<file path="config.mk">
export PLATFORM = asap7
export DESIGN_NAME = ahblite_slave_resp_mux
export DESIGN_NICKNAME = d
export VERILOG_FILES = /design/src/rtl/ahblite_slave_resp_mux.sv
export SDC_FILE = /design/constraint.sdc
export NUM_CORES = 1
export LEC_CHECK = 0
export BUFFER_PORTS_ARGS = -buffer_cell BUFx2_ASAP7_75t_R
export CORE_AREA = 1 1 21.8 22
export CORNER = WC
export CTS_BUF_LIST = BUFx16f_ASAP7_75t_R
export CTS_CLUSTER_SIZE = 20
export DETAILED_ROUTE_END_ITERATION = 10
export DIE_AREA = 0 0 22.8 23
export HOLD_SLACK_MARGIN = 12.0
export PLACE_DENSITY = 0.5
export SETUP_SLACK_MARGIN = 30.0
export SYNTH_ARGS = -nofsm -noshare
export SYNTH_HDL_FRONTEND = slang
export SYNTH_SLANG_ARGS = --single-unit
</file>
<file path="constraint.sdc">
# times in ps, capacitances in fF
create_clock -name HCLK -period 470 [get_ports HCLK]
set_input_delay 94 -clock HCLK [delete_from_list [all_inputs] [get_ports HCLK]]
set_output_delay 94 -clock HCLK [all_outputs]
set_load 5 [all_outputs]
</file>
<file path="src/rtl/ahblite_slave_resp_mux.sv">
// rtl/ahblite_slave_resp_mux.sv - AHB-Lite slave response mux with built-in default (error) slave
module ahblite_slave_resp_mux #(
    parameter logic [16:0] M_AHBSLOTENABLE = 17'h1FFFF
) (
    input  logic         HCLK,
    input  logic         HRESETN,
    input  logic [1:0]   HTRANS,
    input  logic [16:0]  ADDRDEC,
    input  logic         RESERVEDDEC,
    output logic [16:0]  HSEL_S,
    input  logic [16:0]  HREADYOUT_S,
    input  logic [16:0]  HRESP_S,
    input  logic [543:0] HRDATA_S,
    output logic         HREADY_M,
    output logic         HRESP_M,
    output logic [31:0]  HRDATA_M,
    output logic [16:0]  DATASEL
);

    typedef enum logic [1:0] {
        D_IDLE  = 2'd0,
        D_SLAVE = 2'd1,
        D_ERR1  = 2'd2,
        D_ERR2  = 2'd3
    } dstate_t;

    dstate_t     state;
    logic [16:0] en;
    logic        en_onehot;
    logic        trans_active;
    logic        slave_ready;
    logic        slave_resp;
    logic [31:0] slave_rdata;

    assign en           = ADDRDEC & M_AHBSLOTENABLE;
    assign en_onehot    = (en != 17'd0) && ((en & (en - 17'd1)) == 17'd0);
    assign trans_active = (HTRANS == 2'b10) || (HTRANS == 2'b11);
    assign HSEL_S       = en;

    // AND-OR mux: a slave's signals are masked out unless its DATASEL bit is set
    always_comb begin
        slave_ready = 1'b0;
        slave_resp  = 1'b0;
        slave_rdata = 32'd0;
        for (int i = 0; i < 17; i++) begin
            slave_ready = slave_ready | (HREADYOUT_S[i] & DATASEL[i]);
            slave_resp  = slave_resp  | (HRESP_S[i] & DATASEL[i]);
            slave_rdata = slave_rdata | (HRDATA_S[32*i +: 32] & {32{DATASEL[i]}});
        end
    end

    always_comb begin
        HREADY_M = 1'b1;
        HRESP_M  = 1'b0;
        HRDATA_M = 32'd0;
        case (state)
            D_SLAVE: begin
                HREADY_M = slave_ready;
                HRESP_M  = slave_resp;
                HRDATA_M = slave_rdata;
            end
            D_ERR1: begin
                HREADY_M = 1'b0;
                HRESP_M  = 1'b1;
            end
            D_ERR2: begin
                HREADY_M = 1'b1;
                HRESP_M  = 1'b1;
            end
            default: ;
        endcase
    end

    always_ff @(posedge HCLK or negedge HRESETN) begin
        if (!HRESETN) begin
            state   <= D_IDLE;
            DATASEL <= 17'd0;
        end else if (state == D_ERR1) begin
            state <= D_ERR2;
        end else if (HREADY_M) begin
            if (!trans_active) begin
                state   <= D_IDLE;
                DATASEL <= 17'd0;
            end else if (en_onehot && !RESERVEDDEC) begin
                state   <= D_SLAVE;
                DATASEL <= en;
            end else begin
                state   <= D_ERR1;
                DATASEL <= 17'd0;
            end
        end
    end

endmodule
</file>
<file path="asap7_excerpts/config.mk">
# From asap7/config.mk (excerpt)
# A value set with ?= is a default, which the design's own settings replace.
export DONT_USE_CELLS          = *x1p*_ASAP7* *xp*_ASAP7*
export DONT_USE_CELLS          += SDF* ICG*
export MIN_ROUTING_LAYER       ?= M2
export MIN_CLK_ROUTING_LAYER   ?= M4
export MAX_ROUTING_LAYER       ?= M7
</file>
<file path="asap7_excerpts/tech.lef">
# From asap7/lef/asap7_tech_1x_201209.lef (excerpt)
LAYER M1
  TYPE ROUTING ;
  DIRECTION VERTICAL ;
  PITCH 0.036 ;
  WIDTH 0.018 ;
END M1
LAYER M2
  TYPE ROUTING ;
  DIRECTION HORIZONTAL ;
  WIDTH 0.018 ;
  PITCH 0.045 0.036 ;
END M2
LAYER M3
  TYPE ROUTING ;
  DIRECTION VERTICAL ;
  PITCH 0.036 ;
  WIDTH 0.018 ;
END M3
LAYER M4
  TYPE ROUTING ;
  DIRECTION HORIZONTAL ;
  PITCH 0.048 ;
  WIDTH 0.024 ;
END M4
LAYER M5
  TYPE ROUTING ;
  DIRECTION VERTICAL ;
  PITCH 0.048 ;
  WIDTH 0.024 ;
END M5
LAYER M6
  TYPE ROUTING ;
  DIRECTION HORIZONTAL ;
  PITCH 0.064 ;
  WIDTH 0.032 ;
END M6
LAYER M7
  TYPE ROUTING ;
  DIRECTION VERTICAL ;
  PITCH 0.064 ;
  WIDTH 0.032 ;
  TYPE ROUTING ;
  DIRECTION VERTICAL ;
END M7
# From asap7/lef/asap7sc7p5t_28_R_1x_220121a.lef (excerpt)
SITE asap7sc7p5t
  CLASS CORE ;
  SIZE 0.054 BY 0.270 ;
END asap7sc7p5t
</file>
<file path="asap7_excerpts/setRC.tcl">
# From asap7/setRC.tcl (excerpt)
# Resistance in kohm and capacitance in fF, per um of wire. Final timing uses extracted values instead.
set_layer_rc -layer M2 -resistance 4.62311E-02 -capacitance 1.84542E-01
set_layer_rc -layer M3 -resistance 3.63251E-02 -capacitance 1.53955E-01
set_layer_rc -layer M4 -resistance 2.03083E-02 -capacitance 1.89434E-01
set_layer_rc -layer M5 -resistance 1.93005E-02 -capacitance 1.71593E-01
set_layer_rc -layer M6 -resistance 1.18619E-02 -capacitance 1.76146E-01
set_layer_rc -layer M7 -resistance 1.25311E-02 -capacitance 1.47030E-01
set_wire_rc -signal -resistance 3.23151E-02 -capacitance 1.73323E-01
set_wire_rc -clock -resistance 5.13971E-02 -capacitance 1.44549E-01
</file>
<file path="asap7_excerpts/cells.lib">
/* Excerpt of the cell library that the flow read, with its values unchanged. Cells: for some kinds
   of gate, the type with the most instances after synthesis. It also covers part of the worst setup
   path after layout. Some of that path's arcs have their delay table, with only the index points
   near the path's slews and loads. All files have the units and conditions of the first. Other
   cells, attributes and tables are omitted. */
/* asap7/lib/NLDM/asap7sc7p5t_AO_RVT_SS_nldm_211120.lib.gz */
library (asap7sc7p5t_AO_RVT_SS_nldm_211120) {
  delay_model : table_lookup;
  capacitive_load_unit (1,ff);
  leakage_power_unit : "1pW";
  time_unit : "1ps";
  voltage_unit : "1V";
  input_threshold_pct_fall : 50;
  input_threshold_pct_rise : 50;
  nom_temperature : 100;
  nom_voltage : 0.63;
  output_threshold_pct_fall : 50;
  output_threshold_pct_rise : 50;
  slew_lower_threshold_pct_fall : 10;
  slew_lower_threshold_pct_rise : 10;
  slew_upper_threshold_pct_fall : 90;
  slew_upper_threshold_pct_rise : 90;
  operating_conditions (PVT_0P63V_100C) {
    process : 1;
    temperature : 100;
    voltage : 0.63;
  }
  cell (AO22x1_ASAP7_75t_R) {
    area : 0.13122;
    leakage_power () {
      value : 1510.12;
    }
    pin (Y) {
      direction : output;
      function : "(A1 * A2) + (B1 * B2)";
    }
    pin (A1) {
      direction : input;
      capacitance : 0.347415;
    }
    pin (A2) {
      direction : input;
      capacitance : 0.380679;
    }
    pin (B1) {
      direction : input;
      capacitance : 0.36981;
    }
    pin (B2) {
      direction : input;
      capacitance : 0.395381;
    }
  }
}
/* asap7/lib/NLDM/asap7sc7p5t_INVBUF_RVT_SS_nldm_220122.lib.gz */
library (asap7sc7p5t_INVBUF_RVT_SS_nldm_211120) {
  lu_table_template (delay_template_7x7_x1) {
    variable_1 : input_net_transition;
    variable_2 : total_output_net_capacitance;
  }
  cell (BUFx2_ASAP7_75t_R) {
    area : 0.0729;
    leakage_power () {
      value : 1885.9;
    }
    pin (Y) {
      direction : output;
      function : "A";
      timing () {
        related_pin : "A";
        timing_sense : positive_unate;
        timing_type : combinational;
        cell_fall (delay_template_7x7_x1) {
          index_1 ("5, 10, 20, 40");
          index_2 ("1.44, 2.88, 5.76");
          values ( \
            "27.6902, 32.3373, 40.2369", \
            "29.3422, 33.9744, 41.8852", \
            "32.9584, 37.607, 45.5072", \
            "39.9892, 44.6455, 52.5143" \
          );
        }
      }
    }
    pin (A) {
      direction : input;
      capacitance : 0.5065;
    }
  }
  cell (INVx1_ASAP7_75t_R) {
    area : 0.04374;
    leakage_power () {
      value : 707.158;
    }
    pin (Y) {
      direction : output;
      function : "!A";
    }
    pin (A) {
      direction : input;
      capacitance : 0.578766;
    }
  }
  cell (INVx4_ASAP7_75t_R) {
    area : 0.08748;
    pin (Y) {
      direction : output;
      function : "!A";
      timing () {
        related_pin : "A";
        timing_sense : negative_unate;
        timing_type : combinational;
        cell_fall (delay_template_7x7_x1) {
          index_1 ("40, 80");
          index_2 ("11.52, 23.04, 46.08");
          values ( \
            "31.6428, 45.6489, 73.6816", \
            "43.417, 60.9618, 89.1489" \
          );
        }
      }
    }
    pin (A) {
      direction : input;
      capacitance : 2.17094;
    }
  }
}
/* asap7/lib/NLDM/asap7sc7p5t_OA_RVT_SS_nldm_211120.lib.gz */
library (asap7sc7p5t_OA_RVT_SS_nldm_211120) {
  lu_table_template (delay_template_7x7_x1) {
    variable_1 : input_net_transition;
    variable_2 : total_output_net_capacitance;
  }
  cell (OA21x2_ASAP7_75t_R) {
    area : 0.10206;
    leakage_power () {
      value : 2495.68;
    }
    pin (Y) {
      direction : output;
      function : "(A1 * B) + (A2 * B)";
      timing () {
        related_pin : "A2";
        timing_sense : positive_unate;
        timing_type : combinational;
        cell_fall (delay_template_7x7_x1) {
          index_1 ("10, 20, 40, 80");
          index_2 ("1.44, 2.88");
          values ( \
            "37.5115, 42.8057", \
            "40.2472, 45.5464", \
            "46.4492, 51.7218", \
            "56.8295, 62.3002" \
          );
        }
      }
    }
    pin (A1) {
      direction : input;
      capacitance : 0.513005;
    }
    pin (A2) {
      direction : input;
      capacitance : 0.542924;
    }
    pin (B) {
      direction : input;
      capacitance : 0.531608;
    }
  }
}
/* asap7/lib/NLDM/asap7sc7p5t_SEQ_RVT_SS_nldm_220123.lib */
library (asap7sc7p5t_SEQ_RVT_SS_nldm_220123) {
  lu_table_template (delay_template_7x7) {
    variable_1 : input_net_transition;
    variable_2 : total_output_net_capacitance;
  }
  cell (DFFASRHQNx1_ASAP7_75t_R) {
    area : 0.37908;
    pin (QN) {
      direction : output;
      function : "IQN";
      timing () {
        related_pin : "CLK";
        timing_sense : non_unate;
        timing_type : rising_edge;
        cell_rise (delay_template_7x7) {
          index_1 ("10, 20, 40");
          index_2 ("1.44, 2.88");
          values ( \
            "85.3986, 98.8772", \
            "89.1247, 102.605", \
            "96.0466, 109.524" \
          );
        }
      }
    }
    pin (CLK) {
      direction : input;
      capacitance : 0.433982;
    }
    pin (D) {
      direction : input;
      capacitance : 0.527811;
    }
    pin (RESETN) {
      direction : input;
      capacitance : 0.704025;
    }
    pin (SETN) {
      direction : input;
      capacitance : 1.02641;
    }
    ff (IQN,IQNN) {
      clear : "!SETN";
      clocked_on : "CLK";
      next_state : "!D";
      preset : "!RESETN";
    }
  }
}
/* asap7/lib/NLDM/asap7sc7p5t_SIMPLE_RVT_SS_nldm_211120.lib.gz */
library (asap7sc7p5t_SIMPLE_RVT_SS_nldm_211120) {
  lu_table_template (delay_template_7x7_x1) {
    variable_1 : input_net_transition;
    variable_2 : total_output_net_capacitance;
  }
  cell (OR5x1_ASAP7_75t_R) {
    area : 0.11664;
    leakage_power () {
      value : 872.959;
    }
    pin (Y) {
      direction : output;
      function : "(A) + (B) + (C) + (D) + (E)";
      timing () {
        related_pin : "E";
        timing_sense : positive_unate;
        timing_type : combinational;
        cell_fall (delay_template_7x7_x1) {
          index_1 ("20, 40, 80");
          index_2 ("0.72, 1.44, 2.88");
          values ( \
            "73.7134, 80.7947, 91.9709", \
            "76.7967, 83.8743, 95.0801", \
            "81.9727, 89.0235, 100.183" \
          );
        }
      }
    }
    pin (A) {
      direction : input;
      capacitance : 0.483058;
    }
    pin (B) {
      direction : input;
      capacitance : 0.434739;
    }
    pin (C) {
      direction : input;
      capacitance : 0.433194;
    }
    pin (D) {
      direction : input;
      capacitance : 0.434474;
    }
    pin (E) {
      direction : input;
      capacitance : 0.47167;
    }
  }
}
</file>
After elaboration in Yosys (flattened, before gate mapping)
Index checks and enable logic that the tools add are counted.
Storage, ports and cells
  output and inout bits: 68
  bits in registers: 19
  word-level logic and storage cells: 127
Operators by class
  equal/unequal tests: 5
  muxes and demuxes: 9
  reductions and logical operators: 9
  bitwise operators: 101
  add/sub/neg operators: 1
Operators by type and width (number)
  32-bit bitwise AND: 17
  32-bit OR: 16
  1-bit bitwise AND: 34
  17-bit two-way mux: 2
  32-bit two-way mux: 1
  1-bit OR: 32
  17-bit bitwise AND: 1
  17-bit logical NOT: 1
  17-bit nonzero test: 1
  17-bit by 1-bit subtractor with 17-bit output, second input constant: 1
  2-bit equality test, second input constant: 4
  2-bit two-way mux: 4
  1-bit one-hot mux with 2 select lines: 2
  2-bit by 1-bit equality test with 1-bit output, second input constant: 1
  1-bit logical AND: 2
  2-bit AND reduction: 1
  2-bit nonzero test: 1
  2-bit OR reduction: 1
  1-bit logical NOT: 1
  1-bit logical OR: 1
  1-bit NOT: 1

Logic depth before layout (Yosys ltp)
  depth after elaboration: 20
  mapped depth: 7
  mapped depth without buffers: 6

Worst setup path before layout
No wires, ideal clock.
  path type: input-to-reg
  start: input port ADDRDEC[0]
  end: register state[1]
  required time: 459.1 ps
  data arrival time: 502.4 ps
  setup time: 10.9 ps
  stages: 7
  path buffers: 1
  path slack: -43.3 ps
  cells stage by stage: OR5x1 > OR5x1 > OR3x1 > AO221x1 > OR4x1 > AO32x1 > BUFx3
On the way
  cells in the longest elaborated chain, start to end: 9
Ends and longest elaborated chain
  start, declared: RTL line 8  | input logic [16:0] ADDRDEC,
  17-bit by 1-bit subtractor with 17-bit output: RTL line 36  | assign en_onehot = (en != 17'd0) && ((en & (en - 17'd1)) == 17'd0);
  17-bit bitwise AND: RTL line 36
  17-bit logical NOT: RTL line 36
  1-bit logical AND (*): RTL line 36
  1-bit logical AND (*): RTL line 84  | end else if (en_onehot && !RESERVEDDEC) begin
  2-bit two-way mux (*): RTL line 84
  2-bit two-way mux (*): RTL line 81  | if (!trans_active) begin
  2-bit two-way mux (*): RTL line 80  | end else if (HREADY_M) begin
  2-bit two-way mux (*): RTL line 78  | end else if (state == D_ERR1) begin
  end signal, assigned: RTL line 79  | state <= D_ERR2;
  end signal, assigned: RTL line 82  | state <= D_IDLE;
  end signal, assigned: RTL line 85  | state <= D_SLAVE;
  end, declared: RTL line 27  | dstate_t state;
Mark *: on every way between the ends. The rest lies on a longest branch, timed or not. The select of a mux whose other input is x is not followed.
A chain may end at the register's enable or synchronous reset.

Final worst setup path
  start: register DATASEL[2]
  end: output port HRDATA_M[24]
On the way
  cells in the longest elaborated chain, start to end: 17
Ends and longest elaborated chain
  start, declared: RTL line 17  | output logic [16:0] DATASEL
  start signal, assigned: RTL line 86  | DATASEL <= en;
  32-bit bitwise AND: RTL line 48  | slave_rdata = slave_rdata | (HRDATA_S[32*i +: 32] & {32{DATASEL[i]}});
  32-bit OR (15 in series): RTL line 48
  32-bit two-way mux: RTL line 56  | case (state)
  end, declared: RTL line 16  | output logic [31:0] HRDATA_M,
No other way between the ends.

Cells and area after synthesis, for the excerpt's cell types
Cells by type
  AO22x1: number 182, area of all instances 23.882 µm²
  BUFx2: number 73, area of all instances 5.322 µm²
  OA21x2: number 34, area of all instances 3.470 µm²
  OR5x1: number 26, area of all instances 3.033 µm²
  INVx1: number 21, area of all instances 0.919 µm²
  DFFASRHQNx1: number 19, area of all instances 7.203 µm²
  types not in the excerpt (18): number 171, area of all instances 23.182 µm²
  all cells: number 526, area of all instances 67.010 µm²

Slew, load and delay along the final worst setup path
With extracted wires. A load is pins plus wire; the timer also models wire resistance, so a delay can differ from the table's value at that load.
Launch
  path type: reg-to-output
  clock arrival at the launching flip-flop: 49.9 ps
Arcs
  DFFASRHQNx1: arc CLK -> QN, edges rise -> rise, input wire delay 0.0 ps, slew at the input 13.7 ps, load 2.19 fF, arc delay 93.8 ps
  INVx4: arc A -> Y, edges rise -> fall, input wire delay 0.1 ps, slew at the input 52.9 ps, load 12.87 fF, arc delay 35.2 ps
  BUFx4f: arc A -> Y, edges fall -> fall, input wire delay 5.6 ps, slew at the input 49.1 ps, load 6.07 fF, arc delay 45.4 ps
  AO22x1: arc B2 -> Y, edges fall -> fall, input wire delay 1.4 ps, slew at the input 24.5 ps, load 1.41 fF, arc delay 46.5 ps
  OR5x1: arc E -> Y, edges fall -> fall, input wire delay 0.1 ps, slew at the input 24.5 ps, load 0.61 fF, arc delay 73.4 ps
  OA21x2: arc A2 -> Y, edges fall -> fall, input wire delay 0.0 ps, slew at the input 24.4 ps, load 1.35 fF, arc delay 41.2 ps
  BUFx2: arc A -> Y, edges fall -> fall, input wire delay 0.2 ps, slew at the input 17.2 ps, load 5.38 fF, arc delay 43.0 ps
End of the path
  data arrival time: 436.5 ps
  required time: 376.0 ps
  path slack: -60.5 ps

==> results.yml <==
status:
  status: "complete, but fails checks"
  violations: "setup timing"
placed_design:
  globalplace.congestion: 0.613
  pre_cts_ws_ps: -53.7
  io_buffers: 666
  dp_hpwl_um: 4550
timing:
  setup_ws_ps: -60.5
  finClkSkew_ps: 1.82
  relSlewSlack_pct: 58.9
  timing.final.max_slew_violations: 0
  setup_viol: 52
  rsz0062_at_grt: "yes"
  worst_pin_slew_ps: 131
  fmax_mhz: 1880
  hold_viol: 0
  period_share_pct: 113
  period_needed_ps: 531
synthesis:
  synth_warnings: 1
  syn_area_um2: 67.0
  synth.distinct_cells: 24
  synth_most_common_cell: "AO22x1"
  synth_top_area_share_pct: 35.6
  async_flop_share_pct: 100
  synth_seq_cells: 19
  ys.flop_type: "DFFASRHQNx1"
  yosysSeqAreaShare_pct: 10.7
  syn_avg_cell_area_um2: 0.127
  ys_top_cells_by_count: "182 x AO22x1, 76 x AO221x1, 73 x BUFx2, 34 x OA21x2, 33 x AO222x2"
  syn_inst: 526
  synth.area.top_cells: "AO22x1 36%, AO221x1 17%, DFFASRHQNx1 11%"
  synth_top_area_cell: "AO22x1"
worst_setup_path:
  r2r-start: "DATASEL[7]"
  cp.arrival_ps: 437
  worstPathMaxFanout: 9
  reg2reg_slack_ps: -45
  crit_required_ps: 376
  worstRegToRegCells: 10
  worstReg2RegEnd: "DATASEL[1]"
  crit_type: "flop to primary output"
  critPathLaunchType: "flop"
  worstSetupEndpointType: "primary output"
grt:
  gr-usage-all-layers_pct: 12.1
  grt_pass1_vias: 10800
  grt_pass1_wl_um: 7480
  gr-total-overflow: 0
  grt_start_max_net_pins: 20
clocking:
  cts_made_buffers: 3
  clk_pin_slew_worst_paths_ps: 14
  cts-htree-levels: 1
  cts_buffer_depth: 2
  clock_sinks: 19
  cts_tree: "done"
  clk_latency_ps: 50
  clock-root-buffer: "BUFx16f"
routing:
  routed-wl-m3_um: 2270
  totalWireLength_um: 5650
  drtPass1Iterations: 4
  ant_nets: 0
  m2Wirelength_um: 1920
  m4_length_um: 871
  drtIter0Drc: 319
  drcViolationCount: 0
  vias_per_cell: 8.01
  route.vias.total: 11500
  wire_per_inst_um: 3.94
floorplanning:
  dieArea_um2: 524
  std_cell_rows: 77
  pin_count: 668
  die_w_um: 22.8
  core_um2: 431
  initial_core_util_pct: 15.5
  die_h_um: 23
power_and_ir_drop:
  p_leak_uw: 2.42
  vdd_drop_max_mv: 0.940
  powerDensity_nw_per_um2: 1120
final_layout:
  syn_to_final_growth_pct: 105
  final_util_pct: 31.8
  diodes: 0
  fin_nets: 1880
  drive_gt1_share_pct: 74.9
  fillers: 2096
job:
  cap_violations: 0
worst_hold_path:
  min_path_type: "primary input to async pin"
==> layout by cell type (no fill, tap or decap), types with 2 or more instances in the layout <==
cell	count
BUFx2	686
AO22x1	148
BUFx6f	79
AO221x1	76
OA21x2	34
AO22x2	34
AO222x2	33
OR5x1	26
BUFx3	22
DFFASRHQNx1	19
TIEHIx1	19
OR4x1	16
AND2x4	16
BUFx12f	13
INVx2	8
INVx3	7
OR3x1	7
INVx1	4
BUFx4f	4
AND2x2	3
OR2x2	3
MAJx2	3
BUFx16f	3
INVx4	2
AO21x1	2
OA22x2	2
==> final cells by class <==
cell class	count	area, um^2	area share (%)
timing repair buffer	806	67.5	49.2
tie	19	0.831	0.606
clock buffer	3	0.962	0.701
multi-input combinational	410	54.8	39.9
clock inverter	1	0.0437	0.0319
sequential	19	7.20	5.25
tap	154	4.49	3.27
inverter	21	1.39	1.01
==> worst max-delay path by stage <==
stage,from,end,slack [ps],depth (start not counted)
floorplan,ADDRDEC[4],state[1],-29,7
global placement,ADDRDEC[4],DATASEL[0],-56,7
detailed placement,ADDRDEC[4],DATASEL[1],-54,7
CTS,DATASEL[2],HRDATA_M[24],-61,6
global route,DATASEL[8],HRDATA_M[9],-71,8
finish,DATASEL[2],HRDATA_M[24],-61,6
==> sequential cells by signal (all words and copies together) (netlist names) <==
register,count
DATASEL,17
state,2
==> timing repair <==
| item | CTS | global route |
|---|---|---|
| gates cloned | 8 | 2 |
| hold buffers | 0 | 0 |
| pin swaps | 36 | 18 |
| gates resized for setup | 194 | 41 |
| setup endpoints to repair | 53 | 53 |
| setup buffers | 20 | 6 |
==> stage by stage <==
step	total power, uW	hold slack [ps]	setup TNS, ps	std cells	area [um^2]
final	153	63.1	-2522	1433	137
after detailed placement	102	113	-1381	1394	126
after global routing	158	67.2	-3174	1433	137
after floorplan	30.4	65.8	-300	544	67.9
after global placement	102	111	-1460	1394	126
after CTS	153	64.0	-2195	1426	135
==> per-layer routing <==
metal | track usage, % | vias to the layer above | part of all wire [%]
M6 | 0 | 0 | 0.018
M3 | 21.3 | 1426 | 40
M7 | 0 | - | 0
M1 | - | 3857 | -
M4 | 6.46 | 409 | 15
M2 | 25.0 | 5787 | 34
M5 | 7.26 | 6 | 10
==> power breakdown <==
| part | leakage, uW | switching [uW] | internal (uW) | total, uW |
|---|---|---|---|---|
| Clock | 0.0216 | 14.1 | 34.8 | 48.9 |
| Sequential | 0.0353 | 0 | 20.9 | 21.0 |
| Combinational | 2.36 | 25.7 | 55.3 | 83.3 |
| Total | 2.42 | 39.7 | 111 | 153 |
==> worst max-delay path, cell delays in order, from the launching register on <==
cell and delay [ps]:
DFFASRHQNx1 94, INVx4 35, BUFx4f 45, AO22x1 46, OR5x1 73, OA21x2 41, BUFx2 43
==> logic make-up after synthesis <==
group,after synthesis,synth area share (%)
compound gates,332,67.3
xor+xnor,1,0.239
fa+ha+maj,3,0.587
buf+inv,96,9.57
flops,19,10.7
other cells,1,0.0653
simple gates,74,11.4
Power figures use the tool's default switching activity.
